===== src/rtl/sprite_shifter.sv =====
// sprite_shifter: per-scanline sprite pixel stage.
// Latches up to NSLOTS sprites during the fetch phase, then on each active
// dot counts down X, shifts out pattern bits, resolves slot priority
// (lowest index wins) and registers one sprite pixel.
// Ports:
//   clk, rst (sync, active-low), ena (dot enable)
//   clr_slots, slot, load_attr/load_lo/load_hi, x_i, palette_i, pri_i,
//   flip_x_i, sp0_i, data_i : slot load interface
//   active    : visible-dot strobe
//   pix_color, pix_opaque, pix_pri, pix_sp0 : registered winning pixel
module sprite_shifter #(
   parameter int unsigned NSLOTS = 8,
   parameter int unsigned SLOTW  = 3
) (
   input  logic             clk,
   input  logic             rst,
   input  logic             ena,
   input  logic             clr_slots,
   input  logic [SLOTW-1:0] slot,
   input  logic             load_attr,
   input  logic             load_lo,
   input  logic             load_hi,
   input  logic [7:0]       x_i,
   input  logic [1:0]       palette_i,
   input  logic             pri_i,
   input  logic             flip_x_i,
   input  logic             sp0_i,
   input  logic [7:0]       data_i,
   input  logic             active,
   output logic [3:0]       pix_color,
   output logic             pix_opaque,
   output logic             pix_pri,
   output logic             pix_sp0
);

   localparam int unsigned COLW = 4;

   logic [NSLOTS-1:0]           cand;
   logic [NSLOTS-1:0][COLW-1:0] cand_col;
   logic [NSLOTS-1:0]           cand_pri;
   logic [NSLOTS-1:0]           cand_sp0;

   for (genvar g = 0; g < NSLOTS; g++) begin : g_slot
      logic [7:0] xcnt;
      logic [1:0] pal;
      logic       pri;
      logic       flip;
      logic       sp0;
      logic [7:0] sh_lo;
      logic [7:0] sh_hi;

      logic       hit;
      logic       hit_attr;
      logic       hit_any;
      logic       flip_eff;
      logic [7:0] pat;
      logic       do_shift;

      // Slot addressing; indices outside 0..NSLOTS-1 match nothing.
      assign hit      = (slot == SLOTW'(g));
      assign hit_attr = hit & load_attr;
      assign hit_any  = hit & (load_attr | load_lo | load_hi);
      // A same-edge attribute load supplies the flip used for the pattern.
      assign flip_eff = hit_attr ? flip_x_i : flip;
      assign pat      = flip_eff ? {data_i[0], data_i[1], data_i[2], data_i[3],
                                    data_i[4], data_i[5], data_i[6], data_i[7]}
                                 : data_i;
      assign do_shift = active & ~hit_any & (xcnt == 8'd0);

      // Slot state: loads beat clear, clear beats shifting.
      always_ff @(posedge clk) begin
         if (!rst) begin
            xcnt  <= 8'd0;
            pal   <= 2'd0;
            pri   <= 1'b0;
            flip  <= 1'b0;
            sp0   <= 1'b0;
            sh_lo <= 8'd0;
            sh_hi <= 8'd0;
         end else if (ena) begin
            if (hit_attr) begin
               xcnt <= x_i;
               pal  <= palette_i;
               pri  <= pri_i;
               flip <= flip_x_i;
               sp0  <= sp0_i;
            end else begin
               if (clr_slots) sp0 <= 1'b0;
               if (active && !hit_any && xcnt != 8'd0) xcnt <= xcnt - 8'd1;
            end

            if (hit && load_lo)  sh_lo <= pat;
            else if (clr_slots)  sh_lo <= 8'd0;
            else if (do_shift)   sh_lo <= {sh_lo[6:0], 1'b0};

            if (hit && load_hi)  sh_hi <= pat;
            else if (clr_slots)  sh_hi <= 8'd0;
            else if (do_shift)   sh_hi <= {sh_hi[6:0], 1'b0};
         end
      end

      assign cand[g]     = (xcnt == 8'd0) & (sh_hi[7] | sh_lo[7]);
      assign cand_col[g] = {pal, sh_hi[7], sh_lo[7]};
      assign cand_pri[g] = pri;
      assign cand_sp0[g] = sp0;
   end

   logic [COLW-1:0] win_col;
   logic            win_vld;
   logic            win_pri;
   logic            win_sp0;

   // Lowest-index candidate wins: scan downward so the last hit is lowest.
   always_comb begin
      win_col = '0;
      win_vld = 1'b0;
      win_pri = 1'b0;
      win_sp0 = 1'b0;
      for (int i = int'(NSLOTS) - 1; i >= 0; i--) begin
         if (cand[i]) begin
            win_col = cand_col[i];
            win_vld = 1'b1;
            win_pri = cand_pri[i];
            win_sp0 = cand_sp0[i];
         end
      end
   end

   // Output pixel register; inactive dots and transparent pixels give 0.
   always_ff @(posedge clk) begin
      if (!rst) begin
         pix_color  <= '0;
         pix_opaque <= 1'b0;
         pix_pri    <= 1'b0;
         pix_sp0    <= 1'b0;
      end else if (ena) begin
         if (active && win_vld) begin
            pix_color  <= win_col;
            pix_opaque <= 1'b1;
            pix_pri    <= win_pri;
            pix_sp0    <= win_sp0;
         end else begin
            pix_color  <= '0;
            pix_opaque <= 1'b0;
            pix_pri    <= 1'b0;
            pix_sp0    <= 1'b0;
         end
      end
   end

endmodule


===== config.mk =====
export PLATFORM = ihp-sg13g2
export DESIGN_NAME = sprite_shifter
export DESIGN_NICKNAME = d
export VERILOG_FILES = /design/src/rtl/sprite_shifter.sv
export SDC_FILE = /design/constraint.sdc
export NUM_CORES = 1
export LEC_CHECK = 0
export ABC_CLOCK_PERIOD_IN_PS = 1500
export BUFFER_PORTS_ARGS = -buffer_cell sg13g2_buf_2
export CAP_MARGIN = 20
export CORE_ASPECT_RATIO = 0.75
export CORE_MARGIN = 20
export CORE_UTILIZATION = 63
export DETAILED_ROUTE_END_ITERATION = 10
export GPL_TIMING_DRIVEN = 0
export PLACE_DENSITY = 0.88
export SLEW_MARGIN = 10
export SYNTH_ARGS = -nofsm -noshare
export SYNTH_HDL_FRONTEND = slang
export SYNTH_SLANG_ARGS = --single-unit

===== constraint.sdc =====
create_clock -name clk -period 1.5 [get_ports clk]
set_input_delay 0.225 -clock clk [delete_from_list [all_inputs] [get_ports clk]]
set_output_delay 0.225 -clock clk [all_outputs]
set_load 0.05 [all_outputs]

---- Word-level counts from Yosys, hierarchy flattened ----
Index checks and enable logic that the tools add are counted.
operators by class
  add/subtract/negate cells ............... 8
  equality and inequality tests ........... 7
  multiplexer cells ....................... 125
  bitwise operators ....................... 58
  reductions and logical operators ........ 130
operators by type and width
  operator                                             number
  two-way mux 8 bit                                    72
  AND reduction 2 bit                                  40
  logical NOT 8 bit                                    8
  nonzero test 8 bit                                   8
  subtractor 8 x 1 -> 8 bit, second input constant     8
  nonzero test 3 bit                                   16
  two-way mux 1 bit                                    44
  AND 1 bit                                            40
  two-way mux 4 bit                                    9
  logical AND 1 bit                                    33
  nonzero test 2 bit                                   16
  equality test 3 bit, second input constant           4
  bitwise OR 1 bit                                     10
  logical NOT 1 bit                                    8
  inverter 1 bit                                       8
  equality test 3 x 2 -> 1 bit, second input constant  2
  equality test 3 x 1 -> 1 bit, second input constant  1
  logical NOT 3 bit                                    1
word-level totals
  flip-flop bits (word level) ............. 239
  input port bits ......................... 32
  word-level logic and storage cells ...... 388

---- Depth between registers and ports, before layout ----
  depth in word-level cells ............... 12
  mapped depth ............................ 11
  depth with buffers taken out ............ 6

---- Worst setup path before layout ----
OpenSTA, ideal clock, no wires.
  kind .................................... input port to flip-flop
  start point ............................. input slot[1]
  end point ............................... register g_slot[7].sh_lo[1]
  setup time .............................. 0.126 ns
  arrival ................................. 1.220 ns
  data required time ...................... 1.374 ns
  slack ................................... 0.154 ns
  cell stages on the path ................. 10
  path buffers ............................ 4
  cells stage by stage .................... buf_4 buf_8 and4_1 buf_2 mux2_1 buf_4 mux2_1 a21oi_1 or2_1 a21oi_1
on the way
  word-level cells in the longest chain between the ends .. 7
  elaborated cells on any way between the ends .. 12
ends and longest elaborated chain
  what                           RTL line  RTL
  start: declaration             19        input logic [SLOTW-1:0] slot,
  equality test 3 bit *          60        assign hit = (slot == SLOTW'(g));
  AND 1 bit                      62        assign hit_any = hit & (load_attr | load_lo | load_hi);
  inverter 1 bit                 68        assign do_shift = active & ~hit_any & (xcnt == 8'd0);
  AND 1 bit (2 in a row)         68
  nonzero test 3 bit (no line)   --
  AND reduction 2 bit (no line)  --
  end signal: assignment         92        if (hit && load_lo) sh_lo <= pat;
  end signal: assignment         94        else if (do_shift) sh_lo <= {sh_lo[6:0], 1'b0};
  end: declaration               49        logic [7:0] sh_lo;
Mark *: on every way between the ends. The rest lies on a longest branch, timed or not.
A chain may end at the register's enable or synchronous reset.

---- Worst setup path in the final report ----
  start point ............................. register g_slot[5].sh_hi[7]
  end point ............................... register pix_sp0
on the way
  word-level cells in the longest chain between the ends .. 10
  elaborated cells on any way between the ends .. 16
ends and longest elaborated chain
  what                            RTL line  RTL
  start: declaration              50        logic [7:0] sh_hi;
  start signal: assignment        96        if (hit && load_hi) sh_hi <= pat;
  start signal: assignment        98        else if (do_shift) sh_hi <= {sh_hi[6:0], 1'b0};
  bitwise OR 1 bit *              102       assign cand[g] = (xcnt == 8'd0) & (sh_hi[7] | sh_lo[7]);
  AND 1 bit *                     102
  two-way mux 1 bit (6 in a row)  120       if (cand[i]) begin
  logical AND 1 bit               137       if (active && win_vld) begin
  two-way mux 1 bit *             137
  end signal: assignment          141       pix_sp0 <= win_sp0;
  end: declaration                33        output logic pix_sp0
Marks and branches as above.

==> flow_summary_export.csv <==
group,metric,value,unit
route,detail-route-antenna-nets,0,
sta,setup_viol_count_final,4,
worst_setup_path,reg2reg_from,"g_slot[5].sh_hi[7]$_SDFFE_PN0P_",
worst_setup_path,crit_path_max_fanout,7,
grt,grt_pass1_vias,16500,
final_layout,layout_commonest_cell,"nor3_1",
clocking,cts.sinks,239,
final_layout,area_growth,16.7,%
clocking,clk_pin_slew_worst_paths,30,ps
logic_synthesis,synth_area,0.0298,mm^2
place,hpwl,61000,um
clocking,cts.path.max_buffers,3,
clocking,root_buffer,"buf_8",
place,placed_cell_area,0.0324,mm^2
clocking,clkLatencyLatePin,300,ps
logic_synthesis,ys_seq_area_share,39.3,%
grt,grt_overflow_total,0,
final_layout,final_area,0.0347,mm^2
run_status,status,"complete, but fails checks",
final_layout,final_cell_mix,"nor3_1 (317), tiehi (239), dfrbpq_1 (236), a21oi_1 (229), nor2_1 (206)",
floorplanning,die_x,291,um
hold_path,worstHoldPathType,"in -> reg",
place,pre_cts_ws,-693,ps
worst_setup_path,worstPathArrival,1700,ps
flow_run,drv_cap,0,
clocking,cts_tree,"done",
logic_synthesis,ys_warn_count,1,
power_and_ir_drop,power_density,609,mW/mm^2
logic_synthesis,synth_compound_area_share,14.7,%
route,routedWlPerCell,30.3,um
route,drc,0,
sta,finalCritPeriodShare,102,%
route,vias_per_cell,6.78,
grt,track_usage,15.3,%
logic_synthesis,synth.distinct_cells,33,
sta,worstMarginPinSlew,358,ps
final_layout,layout-drive-gt1-share,13.8,%
sta,worst_slack,-31.8,ps
place,gp_congestion,0.535,
worst_setup_path,end_kind,"flop",
logic_synthesis,synth_cells,2221,
floorplanning,rows,49,
logic_synthesis,synth-xor-area-share,0,%
power_and_ir_drop,irDropWorstVdd,20.1,mV
grt,grt_max_degree,9,
logic_synthesis,synth_comb_area_leader,"simple AND/OR/NAND/NOR gates",
route,first_pass_iters,5,
route,vias,17900,
sta,rsz0062_at_grt,"true",
sta,fanout_violations,0,
logic_synthesis,synth-simple-area-share,31.1,%
sta,finClkSkew,12.3,ps
sta,min_period,1530,ps
logic_synthesis,synth_mux_area_share,2.19,%
clocking,cts_hold_buf,0,
final_layout,fin_nets,2672,
worst_setup_path,cp-start-kind,"flop",
power_and_ir_drop,p_leak,937,nW
grt,grt_pass1_wl,118000,um
run_status,violations,"negative setup slack",
final_layout,diodes,0,
worst_setup_path,critical_path_required,1670,ps
place,io_buffers,9,
worst_setup_path,critPathKind,"reg -> reg",
route,wl,80100,um
final_layout,fin_util,74.9,%
floorplanning,die_h,228,um
sta,max_freq,0.653,GHz
logic_synthesis,synth_flop_cell,"dfrbpq_1",
floorplanning,die-area,0.0664,mm^2
floorplanning,start_util,64.1,%
route,drt_iter0_markers,1652,
grt,antenna_found_initial,0,
floorplanning,num_tap_cells,0,
logic_synthesis,synth-seq-cells,239,
clocking,cts_buffers,39,
floorplanning,core_area,0.0464,mm^2
clocking,h-tree-depth,3,
sta,final_hold_viol_count,0,
logic_synthesis,synth_area_per_cell,13.4,um^2
sta,slew_violations,0,
sta,max_slew_margin,85.7,%
hold_path,hold_start,"sp0_i",
worst_setup_path,crit_start,"g_slot[5].sh_hi[7]$_SDFFE_PN0P_",
floorplanning,ios,39,
registers in the layout, indices dropped and copies added (netlist names), 4 cells and up:
| name | flops |
|---|---|
| g_slot.pri | 8 |
| g_slot.flip | 8 |
| g_slot.pal | 16 |
| g_slot.xcnt | 64 |
| g_slot.sp0 | 8 |
| g_slot.sh_hi | 64 |
| g_slot.sh_lo | 64 |
| pix_color | 4 |
cells in the mapped netlist (14+ instances only):
library cell | count | share of area [%]
nor2_1 | 208 | 5.1
mux2_1 | 36 | 2.2
nand2b_1 | 22 | 0.67
o21ai_1 | 143 | 4.4
nor4_1 | 14 | 0.51
nor2b_1 | 17 | 0.52
a22oi_1 | 41 | 1.5
nand2_1 | 166 | 4.0
buf_4 | 54 | 2.6
and2_1 | 35 | 1.1
or2_1 | 32 | 0.98
buf_2 | 111 | 3.4
nor3_1 | 344 | 10
a21oi_1 | 234 | 7.1
dfrbpq_1 | 239 | 39
buf_1 | 126 | 3.1
nand3_1 | 121 | 3.7
inv_1 | 146 | 2.7
a221oi_1 | 26 | 1.3
power by group:
part,internal [mW],switching [mW]
sequential,9.73,0.351
combinational,2.32,3.28
clock,3.54,1.96
kinds of logic (layout without fill, tap and decap cells):
group           Yosys count  count (layout)
compound gates          455             455
flops                   239             239
buf+inv                 448             630
other cells               1             239
simple gates           1042            1042
mux                      36              36
final cells by class:
cell class	instances	area (um^2)
fillers	2094	11700
clock buffers	41	1660
repair buffers	151	1330
plain buffers	291	2920
flip-flops and latches	239	11700
clock inverters	1	5.44
inverters	146	795
tie cells	239	1730
multi-input cells	1533	14600
what timing repair did:
item | 4_1_cts | 5_1_grt
endpoints found under the hold margin | 0 | 0
pin swaps | 5 | 33
resized for setup | 50 | 73
setup buffers | 9 | 26
setup endpoints to repair | 191 | 161
gates cloned | 0 | 0
critical path, stage by stage (launching register included):
cell	delay, ps
dfrbpq_1	250
or2_1	150
buf_1	100
and3_1	110
buf_8	90
nor4_2	300
a21oi_2	190
a22oi_1	160
nor3_2	70
layer usage:
layer   part of all wire, %  global-route usage [%]  routed length, um
Metal2                   42                    35.7              33900
Metal3                   45                    24.8              36000
Metal4                   11                    1.56               9020
Metal5                  1.5                   0.607               1230
worst paths after layout:
| check | endpoint | slack, ps | depth (start not counted) |
|---|---|---|---|
| max | pix_sp0$_SDFFE_PN0P_ | -30 | 8 |
| min | g_slot[3].sp0$_SDFFE_PN0P_ | 150 | 3 |
| max reg2reg | pix_sp0$_SDFFE_PN0P_ | -30 | 8 |
| min reg2reg | g_slot[7].sh_hi[2]$_SDFFE_PN0P_ | 300 | 2 |
metrics by stage:
stage	hold slack, ps	cells	setup TNS (ps)	total power [mW]
after floorplan	264	2459	0	13.9
after detailed placement	288	2575	-92720	15.1
after global routing	117	2641	-200	21.8
after global placement	276	2468	-4690	14.8
after CTS	121	2626	0	20.7
final	153	2641	-93.7	21.2
No activity file was read; power rests on OpenSTA's default activity.
